<file path="src/rtl/dmem_arbiter_if.sv">
// -----------------------------------------------------------------------------
// dmem_arbiter_if
//   One requester's connection to the data-memory arbiter. It carries the
//   request/grant handshake, the access payload and the load-return path.
//
//   Signals
//     req     requester -> arbiter  access request, held until gnt
//     we      requester -> arbiter  1 = store, 0 = load
//     addr    requester -> arbiter  physical byte address
//     wdata   requester -> arbiter  store data
//     gnt     arbiter -> requester  access performed this cycle
//     stall   arbiter -> requester  req & ~gnt (the core holds its PC on this)
//     rvalid  arbiter -> requester  load data valid (cycle after a load grant)
//     rdata   arbiter -> requester  registered load data
//
//   Modports
//     master  requester side
//     slave   arbiter side
// -----------------------------------------------------------------------------
interface dmem_arbiter_if #(
    parameter int ADDR_W = 11,
    parameter int DATA_W = 32
) ();

    logic              req;
    logic              we;
    logic [ADDR_W-1:0] addr;
    logic [DATA_W-1:0] wdata;
    logic              gnt;
    logic              stall;
    logic              rvalid;
    logic [DATA_W-1:0] rdata;

    modport master (
        output req, we, addr, wdata,
        input  gnt, stall, rvalid, rdata
    );

    modport slave (
        input  req, we, addr, wdata,
        output gnt, stall, rvalid, rdata
    );

endinterface

</file>
<file path="src/rtl/dmem_arbiter.sv">
// -----------------------------------------------------------------------------
// dmem_arbiter
//   Shares the single data-memory port between the CPU load/store path and a
//   second requester (DEV: debug loader / DMA). At most one access per clock.
//   The grant is sticky: the current owner keeps the port while it keeps
//   requesting, but once it has taken MAX_BURST consecutive grants and the
//   other side is also waiting, ownership is handed over so neither starves.
//
//   Parameters
//     ADDR_W     physical byte address width
//     DATA_W     data word width
//     MAX_BURST  max consecutive grants to one owner under contention (>= 1)
//
//   Ports
//     clk         system clock, all state updates on posedge
//     rst         synchronous, active-high reset
//     cpu         CPU requester (dmem_arbiter_if.slave)
//     dev         DEV requester (dmem_arbiter_if.slave)
//     mem_addr_o  RAM address
//     mem_din_o   RAM write data
//     mem_str_o   RAM write strobe (sampled by the RAM at posedge)
//     mem_ld_o    RAM load enable
//     mem_dout_i  RAM read data (valid combinationally while mem_ld_o = 1)
// -----------------------------------------------------------------------------
module dmem_arbiter #(
    parameter int ADDR_W    = 11,
    parameter int DATA_W    = 32,
    parameter int MAX_BURST = 4
) (
    input  logic              clk,
    input  logic              rst,
    dmem_arbiter_if.slave     cpu,
    dmem_arbiter_if.slave     dev,
    output logic [ADDR_W-1:0] mem_addr_o,
    output logic [DATA_W-1:0] mem_din_o,
    output logic              mem_str_o,
    output logic              mem_ld_o,
    input  logic [DATA_W-1:0] mem_dout_i
);

    // Burst counter must be able to hold MAX_BURST itself (it saturates there).
    localparam int BW = $clog2(MAX_BURST + 1);
    localparam logic [BW-1:0] BURST_MAX = BW'(MAX_BURST);
    localparam logic [BW-1:0] BURST_ONE = BW'(1);

    typedef enum logic [1:0] {
        OWN_IDLE = 2'd0,
        OWN_CPU  = 2'd1,
        OWN_DEV  = 2'd2
    } own_t;

    typedef enum logic {
        WIN_CPU = 1'b0,
        WIN_DEV = 1'b1
    } win_t;

    own_t              own_q, own_d;
    logic [BW-1:0]     burst_cnt_q, burst_cnt_d;
    win_t              last_win_q, last_win_d;
    logic              rv_cpu_q, rv_cpu_d;
    logic              rv_dev_q, rv_dev_d;
    logic [DATA_W-1:0] rdata_cpu_q, rdata_cpu_d;
    logic [DATA_W-1:0] rdata_dev_q, rdata_dev_d;

    logic              cpu_gnt_s;
    logic              dev_gnt_s;
    logic [BW-1:0]     burst_inc_s;

    // Saturating increment: a solo owner may run far past the cap, but the
    // counter only needs to remember "cap reached".
    assign burst_inc_s = (burst_cnt_q >= BURST_MAX) ? BURST_MAX : (burst_cnt_q + BURST_ONE);

    // Grant decision: one winner per cycle, nothing granted while in reset.
    always_comb begin
        cpu_gnt_s = 1'b0;
        dev_gnt_s = 1'b0;
        if (rst) begin
            cpu_gnt_s = 1'b0;
            dev_gnt_s = 1'b0;
        end else if (cpu.req && dev.req) begin
            case (own_q)
                OWN_CPU: begin
                    if (burst_cnt_q < BURST_MAX) begin
                        cpu_gnt_s = 1'b1;
                    end else begin
                        dev_gnt_s = 1'b1;
                    end
                end
                OWN_DEV: begin
                    if (burst_cnt_q < BURST_MAX) begin
                        dev_gnt_s = 1'b1;
                    end else begin
                        cpu_gnt_s = 1'b1;
                    end
                end
                OWN_IDLE: begin
                    // Fresh contention: the side that did not win last goes first.
                    if (last_win_q == WIN_DEV) begin
                        cpu_gnt_s = 1'b1;
                    end else begin
                        dev_gnt_s = 1'b1;
                    end
                end
                default: begin
                    if (last_win_q == WIN_DEV) begin
                        cpu_gnt_s = 1'b1;
                    end else begin
                        dev_gnt_s = 1'b1;
                    end
                end
            endcase
        end else if (cpu.req) begin
            cpu_gnt_s = 1'b1;
        end else if (dev.req) begin
            dev_gnt_s = 1'b1;
        end else begin
            cpu_gnt_s = 1'b0;
            dev_gnt_s = 1'b0;
        end
    end

    // Ownership / burst bookkeeping for the next cycle.
    always_comb begin
        own_d       = own_q;
        burst_cnt_d = burst_cnt_q;
        last_win_d  = last_win_q;
        if (cpu_gnt_s) begin
            own_d       = OWN_CPU;
            last_win_d  = WIN_CPU;
            burst_cnt_d = (own_q == OWN_CPU) ? burst_inc_s : BURST_ONE;
        end else if (dev_gnt_s) begin
            own_d       = OWN_DEV;
            last_win_d  = WIN_DEV;
            burst_cnt_d = (own_q == OWN_DEV) ? burst_inc_s : BURST_ONE;
        end else begin
            // An idle cycle ends any burst; last_win is kept for the next tie.
            own_d       = OWN_IDLE;
            burst_cnt_d = {BW{1'b0}};
        end
    end

    // Memory port mux: the granted side drives the RAM, otherwise all zero.
    always_comb begin
        mem_addr_o = {ADDR_W{1'b0}};
        mem_din_o  = {DATA_W{1'b0}};
        mem_str_o  = 1'b0;
        mem_ld_o   = 1'b0;
        if (cpu_gnt_s) begin
            mem_addr_o = cpu.addr;
            mem_din_o  = cpu.wdata;
            mem_str_o  = cpu.we;
            mem_ld_o   = ~cpu.we;
        end else if (dev_gnt_s) begin
            mem_addr_o = dev.addr;
            mem_din_o  = dev.wdata;
            mem_str_o  = dev.we;
            mem_ld_o   = ~dev.we;
        end else begin
            mem_addr_o = {ADDR_W{1'b0}};
            mem_din_o  = {DATA_W{1'b0}};
            mem_str_o  = 1'b0;
            mem_ld_o   = 1'b0;
        end
    end

    // Load return path: capture RAM data on a load grant, pulse rvalid once.
    always_comb begin
        rv_cpu_d    = cpu_gnt_s & ~cpu.we;
        rv_dev_d    = dev_gnt_s & ~dev.we;
        rdata_cpu_d = rdata_cpu_q;
        rdata_dev_d = rdata_dev_q;
        if (rv_cpu_d) begin
            rdata_cpu_d = mem_dout_i;
        end else begin
            rdata_cpu_d = rdata_cpu_q;
        end
        if (rv_dev_d) begin
            rdata_dev_d = mem_dout_i;
        end else begin
            rdata_dev_d = rdata_dev_q;
        end
    end

    // State registers with synchronous reset.
    always_ff @(posedge clk) begin
        if (rst) begin
            own_q       <= OWN_IDLE;
            burst_cnt_q <= {BW{1'b0}};
            last_win_q  <= WIN_DEV;
            rv_cpu_q    <= 1'b0;
            rv_dev_q    <= 1'b0;
            rdata_cpu_q <= {DATA_W{1'b0}};
            rdata_dev_q <= {DATA_W{1'b0}};
        end else begin
            own_q       <= own_d;
            burst_cnt_q <= burst_cnt_d;
            last_win_q  <= last_win_d;
            rv_cpu_q    <= rv_cpu_d;
            rv_dev_q    <= rv_dev_d;
            rdata_cpu_q <= rdata_cpu_d;
            rdata_dev_q <= rdata_dev_d;
        end
    end

    assign cpu.gnt    = cpu_gnt_s;
    assign dev.gnt    = dev_gnt_s;
    assign cpu.stall  = cpu.req & ~cpu_gnt_s;
    assign dev.stall  = dev.req & ~dev_gnt_s;
    assign cpu.rvalid = rv_cpu_q;
    assign dev.rvalid = rv_dev_q;
    assign cpu.rdata  = rdata_cpu_q;
    assign dev.rdata  = rdata_dev_q;

    dmem_arbiter_chk u_chk (
        .clk       (clk),
        .rst       (rst),
        .cpu_req   (cpu.req),
        .cpu_gnt   (cpu_gnt_s),
        .cpu_stall (cpu.req & ~cpu_gnt_s),
        .dev_gnt   (dev_gnt_s),
        .mem_str   (mem_str_o),
        .mem_ld    (mem_ld_o)
    );

endmodule

// -----------------------------------------------------------------------------
// dmem_arbiter_chk
//   Invariant checks for the arbiter: single grant, exclusive strobes, quiet
//   memory port during reset, stall consistent with request/grant.
// -----------------------------------------------------------------------------
module dmem_arbiter_chk (
    input logic clk,
    input logic rst,
    input logic cpu_req,
    input logic cpu_gnt,
    input logic cpu_stall,
    input logic dev_gnt,
    input logic mem_str,
    input logic mem_ld
);

    a_one_grant:  assert property (@(posedge clk) !(cpu_gnt && dev_gnt));
    a_str_ld_exc: assert property (@(posedge clk) !(mem_str && mem_ld));
    a_rst_quiet:  assert property (@(posedge clk) rst |-> (!mem_str && !mem_ld && !cpu_gnt && !dev_gnt));
    a_stall:      assert property (@(posedge clk) cpu_stall == (cpu_req && !cpu_gnt));

endmodule

</file>
<file path="src/flat_wrapper.sv">
// flat-port wrapper written by rule: the top's interface ports become plain ports
module dmem_arbiter_flat 
#(
    parameter int ADDR_W    = 11,
    parameter int DATA_W    = 32,
    parameter int MAX_BURST = 4
)
  (clk, rst, mem_addr_o, mem_din_o, mem_str_o, mem_ld_o, mem_dout_i, cpu_req, cpu_we, cpu_addr, cpu_wdata, cpu_gnt, cpu_stall, cpu_rvalid, cpu_rdata, dev_req, dev_we, dev_addr, dev_wdata, dev_gnt, dev_stall, dev_rvalid, dev_rdata);
  dmem_arbiter_if #(.ADDR_W(ADDR_W), .DATA_W(DATA_W)) cpu_i ();
  dmem_arbiter_if #(.ADDR_W(ADDR_W), .DATA_W(DATA_W)) dev_i ();
  input  logic clk;
  input  logic rst;
  output logic [ADDR_W-1:0] mem_addr_o;
  output logic [DATA_W-1:0] mem_din_o;
  output logic mem_str_o;
  output logic mem_ld_o;
  input  logic [DATA_W-1:0] mem_dout_i;
  input wire logic [$bits(cpu_i.req)-1:0] cpu_req;
  input wire logic [$bits(cpu_i.we)-1:0] cpu_we;
  input wire logic [$bits(cpu_i.addr)-1:0] cpu_addr;
  input wire logic [$bits(cpu_i.wdata)-1:0] cpu_wdata;
  output wire logic [$bits(cpu_i.gnt)-1:0] cpu_gnt;
  output wire logic [$bits(cpu_i.stall)-1:0] cpu_stall;
  output wire logic [$bits(cpu_i.rvalid)-1:0] cpu_rvalid;
  output wire logic [$bits(cpu_i.rdata)-1:0] cpu_rdata;
  input wire logic [$bits(dev_i.req)-1:0] dev_req;
  input wire logic [$bits(dev_i.we)-1:0] dev_we;
  input wire logic [$bits(dev_i.addr)-1:0] dev_addr;
  input wire logic [$bits(dev_i.wdata)-1:0] dev_wdata;
  output wire logic [$bits(dev_i.gnt)-1:0] dev_gnt;
  output wire logic [$bits(dev_i.stall)-1:0] dev_stall;
  output wire logic [$bits(dev_i.rvalid)-1:0] dev_rvalid;
  output wire logic [$bits(dev_i.rdata)-1:0] dev_rdata;
  assign cpu_i.req = cpu_req;
  assign cpu_i.we = cpu_we;
  assign cpu_i.addr = cpu_addr;
  assign cpu_i.wdata = cpu_wdata;
  assign cpu_gnt = cpu_i.gnt;
  assign cpu_stall = cpu_i.stall;
  assign cpu_rvalid = cpu_i.rvalid;
  assign cpu_rdata = cpu_i.rdata;
  assign dev_i.req = dev_req;
  assign dev_i.we = dev_we;
  assign dev_i.addr = dev_addr;
  assign dev_i.wdata = dev_wdata;
  assign dev_gnt = dev_i.gnt;
  assign dev_stall = dev_i.stall;
  assign dev_rvalid = dev_i.rvalid;
  assign dev_rdata = dev_i.rdata;
  dmem_arbiter #(.ADDR_W(ADDR_W), .DATA_W(DATA_W), .MAX_BURST(MAX_BURST)) u_core (.clk(clk), .rst(rst), .cpu(cpu_i), .dev(dev_i), .mem_addr_o(mem_addr_o), .mem_din_o(mem_din_o), .mem_str_o(mem_str_o), .mem_ld_o(mem_ld_o), .mem_dout_i(mem_dout_i));
endmodule
</file>
<file path="config.mk">
export PLATFORM = asap7
export DESIGN_NAME = dmem_arbiter_flat
export DESIGN_NICKNAME = d
export VERILOG_FILES = /design/src/rtl/dmem_arbiter_if.sv /design/src/rtl/dmem_arbiter.sv /design/src/flat_wrapper.sv
export SDC_FILE = /design/constraint.sdc
export NUM_CORES = 1
export LEC_CHECK = 0
export BUFFER_PORTS_ARGS = -buffer_cell BUFx2_ASAP7_75t_R
export CORE_ASPECT_RATIO = 1.25
export CORE_MARGIN = 0.75
export CORE_UTILIZATION = 45
export CORNER = TC
export CTS_BUF_LIST = BUFx8_ASAP7_75t_R BUFx16f_ASAP7_75t_R
export CTS_CLUSTER_DIAMETER = 50
export DETAILED_ROUTE_END_ITERATION = 6
export MAX_ROUTING_LAYER = M5
export PLACE_DENSITY = 0.82
export REMOVE_ABC_BUFFERS = 1
export SLEW_MARGIN = 40
export SYNTH_ARGS = -nofsm -noshare
export SYNTH_HDL_FRONTEND = slang
export SYNTH_SLANG_ARGS = --single-unit
</file>
<file path="constraint.sdc">
# times in ps, capacitances in fF
create_clock -name clk -period 418 [get_ports clk]
set_input_delay 83.6 -clock clk [delete_from_list [all_inputs] [get_ports clk]]
set_output_delay 83.6 -clock clk [all_outputs]
set_load 1 [all_outputs]
</file>
# After elaboration in Yosys (flattened, before gate mapping)
# Index checks and enable logic that the tools add are counted.
[word_totals]
regBits = 72
latchBits = 0
ram_bits = 0
romBits = 0
out_inout_bits = 115
word_cells = 54
n_memories = 0
[op_classes]
add_sub_neg = 1
n_mul = 0
n_div = 0
order_cmp = 2
eq_ne = 2
shift = 0
mux = 30
bitwise_logic = 8
reduce_logical = 3
[ops]
columns = ["operator", "n"]
rows = [
  ["32-bit two-way mux", 2],
  ["11-bit two-way mux", 2],
  ["1-bit two-way mux", 18],
  ["3-bit two-way mux", 5],
  ["1-bit bitwise AND", 4],
  ["1-bit inverter", 4],
  ["1-bit one-hot mux with 2 select lines", 2],
  ["3-bit by 1-bit adder with 3-bit output, second input constant", 1],
  ["3-bit >= comparator, second input constant", 1],
  ["3-bit < comparator, second input constant", 1],
  ["2-bit by 1-bit == test with 1-bit output, second input constant", 1],
  ["2-bit == test, second input constant", 1],
  ["2-bit two-way mux", 1],
  ["2-bit nonzero test", 1],
  ["2-bit OR reduction", 1],
  ["1-bit logical AND", 1],
]

# Depth between registers and ports, before layout
[logic_depth]
depth_word = 7
ltp_mapped = 7
depth_no_buf = 5

# Least setup slack after synthesis
# OpenSTA, ideal clock, no wires.
[synth_path]
path_type = "register to output"
startpoint = "register u_core.burst_cnt_q[2]"
endpoint = "output port mem_din_o[24]"
arrival_ps = 259.1
path_slack_ps = 75.3
stages_incl_launch_ff = 6
cell_sequence = "DFFHQNx1 > OR2x6 > AND2x4 > AOI221x1 > BUFx2 > AO32x1"
[synth_between]
elab_chain_len = 7
[synth_lines]
columns = ["element", "line", "text"]
rows = [
  ["start: declaration", "dmem_arbiter.sv:58", "logic [BW-1:0] burst_cnt_q, burst_cnt_d;"],
  ["start signal: assignment", "dmem_arbiter.sv:188", "burst_cnt_q <= {BW{1'b0}};"],
  ["start signal: assignment", "dmem_arbiter.sv:196", "burst_cnt_q <= burst_cnt_d;"],
  ["3-bit < comparator (*)", "dmem_arbiter.sv:83, dmem_arbiter.sv:90", ""],
  ["1-bit two-way mux, on equally long branches", "dmem_arbiter.sv:83, dmem_arbiter.sv:90", ""],
  ["1-bit one-hot mux with 2 select lines (*)", "dmem_arbiter.sv:81", "case (own_q)"],
  ["1-bit two-way mux (*)", "dmem_arbiter.sv:80", "end else if (cpu.req && dev.req) begin"],
  ["1-bit two-way mux (*)", "dmem_arbiter.sv:77", "if (rst) begin"],
  ["via dev_gnt", "flat_wrapper.sv:30", "output wire logic [$bits(dev_i.gnt)-1:0] dev_gnt;"],
  ["32-bit two-way mux (*)", "dmem_arbiter.sv:153", "end else if (dev_gnt_s) begin"],
  ["32-bit two-way mux (*)", "dmem_arbiter.sv:148", "if (cpu_gnt_s) begin"],
  ["end: declaration", "flat_wrapper.sv:14", "output logic [DATA_W-1:0] mem_din_o;"],
]
# Mark *: on every way through the listed nets, which the timed path passes. The rest lies on a longest branch.

# Worst setup path in the final report
[layout_path]
startpoint = "register u_core.own_q[0]"
endpoint = "output port mem_din_o[19]"
[layout_between]
elab_chain_len = 6
[layout_lines]
columns = ["element", "line", "text"]
rows = [
  ["start: declaration", "dmem_arbiter.sv:57", "own_t own_q, own_d;"],
  ["start signal: assignment", "dmem_arbiter.sv:195", "own_q <= own_d;"],
  ["2-bit by 1-bit == test with 1-bit output / 2-bit == test (equally long branches)", "dmem_arbiter.sv:81", ""],
  ["1-bit one-hot mux with 2 select lines", "dmem_arbiter.sv:81", ""],
  ["1-bit two-way mux", "dmem_arbiter.sv:80", ""],
  ["1-bit two-way mux", "dmem_arbiter.sv:77", ""],
  ["32-bit two-way mux", "dmem_arbiter.sv:153", ""],
  ["32-bit two-way mux (*)", "dmem_arbiter.sv:148", ""],
]
# Mark *: on every way between the ends. The rest lies on a longest branch, timed or not.

==> flow_summary.json <==
{
  "root_buffer": "BUFx8",
  "synth_area_leaders": "DFFHQNx1, OA211x2, AO32x1",
  "cp-start-kind": "flip-flop",
  "worstSetupPathType": "flip-flop to primary output",
  "core_um2": 109,
  "finalHoldViolations": 0,
  "p_leak_nw": 69.2,
  "crit_required_ps": 334,
  "crit_chain": "NAND2x1 -> OA21x2 -> AOI221x1 -> BUFx10 -> AO32x1 -> BUFx2",
  "synth_comb_area_leader": "compound AO/OA/AOI/OAI gates",
  "crit_path_max_incr_delay_ps": 77,
  "overflow": 0,
  "ff2ff_path_depth": 7,
  "dpl.hpwl_mm": 1.14,
  "nets": 745,
  "cp_data_arrival_time_ps": 335,
  "r2r_start": "u_core.own_q[0]",
  "path_clk_slew_ps": 15,
  "period_minus_slack_ps": 419,
  "cts_inserted_buffers": 9,
  "netlist.area_leader.share": 0.419,
  "cts_tree": "done",
  "ant_nets": 0,
  "ys_types": 27,
  "syn2layout_area_growth_pct": 41.3,
  "drive_gt1_frac": 0.614,
  "io_buffer_count": 238,
  "setup_viol": 3,
  "drc": 0,
  "seq_area_frac_synth": 0.419,
  "finalInstanceArea_um2": 70.8,
  "grt_max_degree": 69,
  "synth_area_leader_cell": "DFFHQNx1",
  "fin_skew_ps": 2.53,
  "synth_warnings": 1,
  "async_flop_share": 0,
  "total_power_uw": 493,
  "synth_compound_area_frac": 0.347,
  "routed_via_density": 6.87,
  "worst-slew-pin-transition_ps": 122,
  "avgSynthCellArea_um2": 0.127,
  "dieArea_um2": 145,
  "fillers": 574,
  "chipHeight_um": 13.3,
  "hold_class": "primary input to flip-flop",
  "max_cap_viol_count": 0,
  "ys.flop_type": "DFFHQNx1",
  "chipWidth_um": 10.9,
  "cp_max_fo": 68,
  "cts_sinks": 72,
  "wl_per_cell_um": 2.10,
  "slew_headroom": 0.620,
  "grt_pass1_wl_mm": 2.30,
  "outcome": "finished, violations left",
  "grt_pass1_vias": 4831,
  "reg2reg_slack_ps": 89,
  "ctsLongestPathBuffers": 2,
  "syn-cell-area_um2": 50.1,
  "slew_viol_final": 0,
  "violations": "negative setup slack",
  "synthAdderAreaFrac": 0,
  "start_util": 0.459,
  "grt_setup_unrepaired": "true",
  "p_per_area_nw_per_um2": 6960,
  "drt_first_iter_violations": 115,
  "clock_latency_ps": 52,
  "totalWireLength_mm": 1.49,
  "place_congestion": 0.658,
  "grt_use_total": 0.160,
  "n_antenna_cell": 0,
  "irDropWorstVdd_mv": 3.39,
  "cp-endpoint": "mem_din_o[19]",
  "ioPinCount": 239,
  "synthSimpleGateAreaFrac": 0.106,
  "worst_slack_ps": -1.07,
  "rows": 43,
  "worst_setup_path_end_kind": "primary output",
  "synth-xor-area-share": 0.00320,
  "slowest_stage": "DFFHQNx2",
  "worstHoldStart": "mem_dout_i[12]",
  "ys_seq_elements": 72,
  "first_pass_iters": 4,
  "fin_crit_sh": 1.00,
  "crit_start": "u_core.own_q[0]",
  "cts-hold-fix-buffers": 0,
  "utilization": 0.649,
  "max_freq_ghz": 2.39,
  "dpl_cell_area_um2": 68.0,
  "cts_max_level": 3,
  "synthCells": 395,
  "vias": 4886,
  "timing.rr.end": "u_core.dev.rdata[4]"
}
-- metal layers --
metal | GRT usage | vias up | routed length, µm
M1 | - | 1852 | -
M2 | 0.243 | 2468 | 497
M3 | 0.234 | 473 | 668
M4 | 0.0842 | 93 | 257
M5 | 0.0450 | 0 | 71
M6 | - | 0 | 0
M7 | - | - | 0
-- worst min path at each step --
stage,end,cells past startpoint
CTS,u_core.dev.rdata[15],2
global route,u_core.dev.rdata[12],2
finish,u_core.dev.rdata[12],2
floorplan,u_core.burst_cnt_q[1],1
global placement,u_core.burst_cnt_q[2],2
detailed placement,u_core.burst_cnt_q[2],2
-- cells by family (layout without fill, tap and decap cells) --
family	after synthesis	count (layout)
AND/OR/NAND/NOR	57	57
AO/OA/AOI/OAI	152	152
XOR/XNOR	1	1
flip-flops	72	72
buffers and inverters	113	343
-- per-stage QoR --
stage,hold WS (ps),worst slack (ps),cells,TNS (ps)
after floorplan,70.7,-316,357,-20594
after global placement,72.1,59.0,691,0
final,64.3,-1.07,711,-1.94
after CTS,62.9,2.60,706,0
after global routing,61.8,-6.61,711,-119
after detailed placement,74.3,49.5,691,0
-- registers in the layout, summed over array words and instances (netlist names) --
signal / cells
u_core.dev.rvalid: 1
u_core.cpu.rdata: 32
u_core.own_q: 2
u_core.dev.rdata: 32
u_core.last_win_q: 1
u_core.cpu.rvalid: 1
u_core.burst_cnt_q: 3
-- synthesized netlist by cell type, drive strengths merged (2+ instances only) --
cell and number:
OA31 2, OR4 2, AOI221 2, BUF 38, INV 75, AO21 32, AO32 45, NOR2 2
OR2 32, NAND2 7, AND2 9, OA211 66, AND3 2, DFFHQN 72, OR3 2
-- worst max-delay path, delay by kind of cell (launching register included) --
kind            cells  cell delay, ps
simple gates        1              25
flops               1              77
compound gates      3             102
buf+inv             2              62
-- final cells by class --
| type | instances | area, µm² | area share |
|---|---|---|---|
| Clock inverter | 4 | 0.248 | 0.00350 |
| Tap cell | 86 | 2.51 | 0.0354 |
| Inverter | 75 | 3.28 | 0.0463 |
| Clock buffer | 11 | 1.92 | 0.0272 |
| Timing Repair Buffer | 253 | 18.9 | 0.267 |
| Sequential cell | 72 | 21.0 | 0.297 |
| Multi-Input combinational cell | 210 | 22.9 | 0.324 |
-- cell usage in the layout, fill, tap and decap left out, types with 2 or more instances in the layout --
| cell | instances |
|---|---|
| AND2x2 | 8 |
| AND3x1 | 2 |
| AO21x1 | 32 |
| AO32x1 | 45 |
| AOI221x1 | 2 |
| BUFx2 | 238 |
| BUFx3 | 12 |
| BUFx6f | 2 |
| BUFx8 | 11 |
| DFFHQNx1 | 70 |
| DFFHQNx2 | 2 |
| INVx1 | 76 |
| INVx3 | 2 |
| NAND2x1 | 5 |
| NAND2x2 | 2 |
| NOR2x1 | 2 |
| OA211x2 | 66 |
| OA31x2 | 2 |
| OR2x2 | 31 |
| OR3x1 | 2 |
| OR4x1 | 2 |
-- what timing repair did --
action,CTS,global route
gates resized for setup,4,1
setup buffers,0,5
endpoints found under the setup margin,44,44
-- where the power goes --
part           switching [mW]  total (mW)  internal (mW)
registers             0.00406       0.223          0.219
logic                  0.0470       0.107         0.0597
clock network          0.0714       0.163         0.0917
total                   0.122       0.493          0.370
No activity file was read; power rests on OpenSTA's default activity.
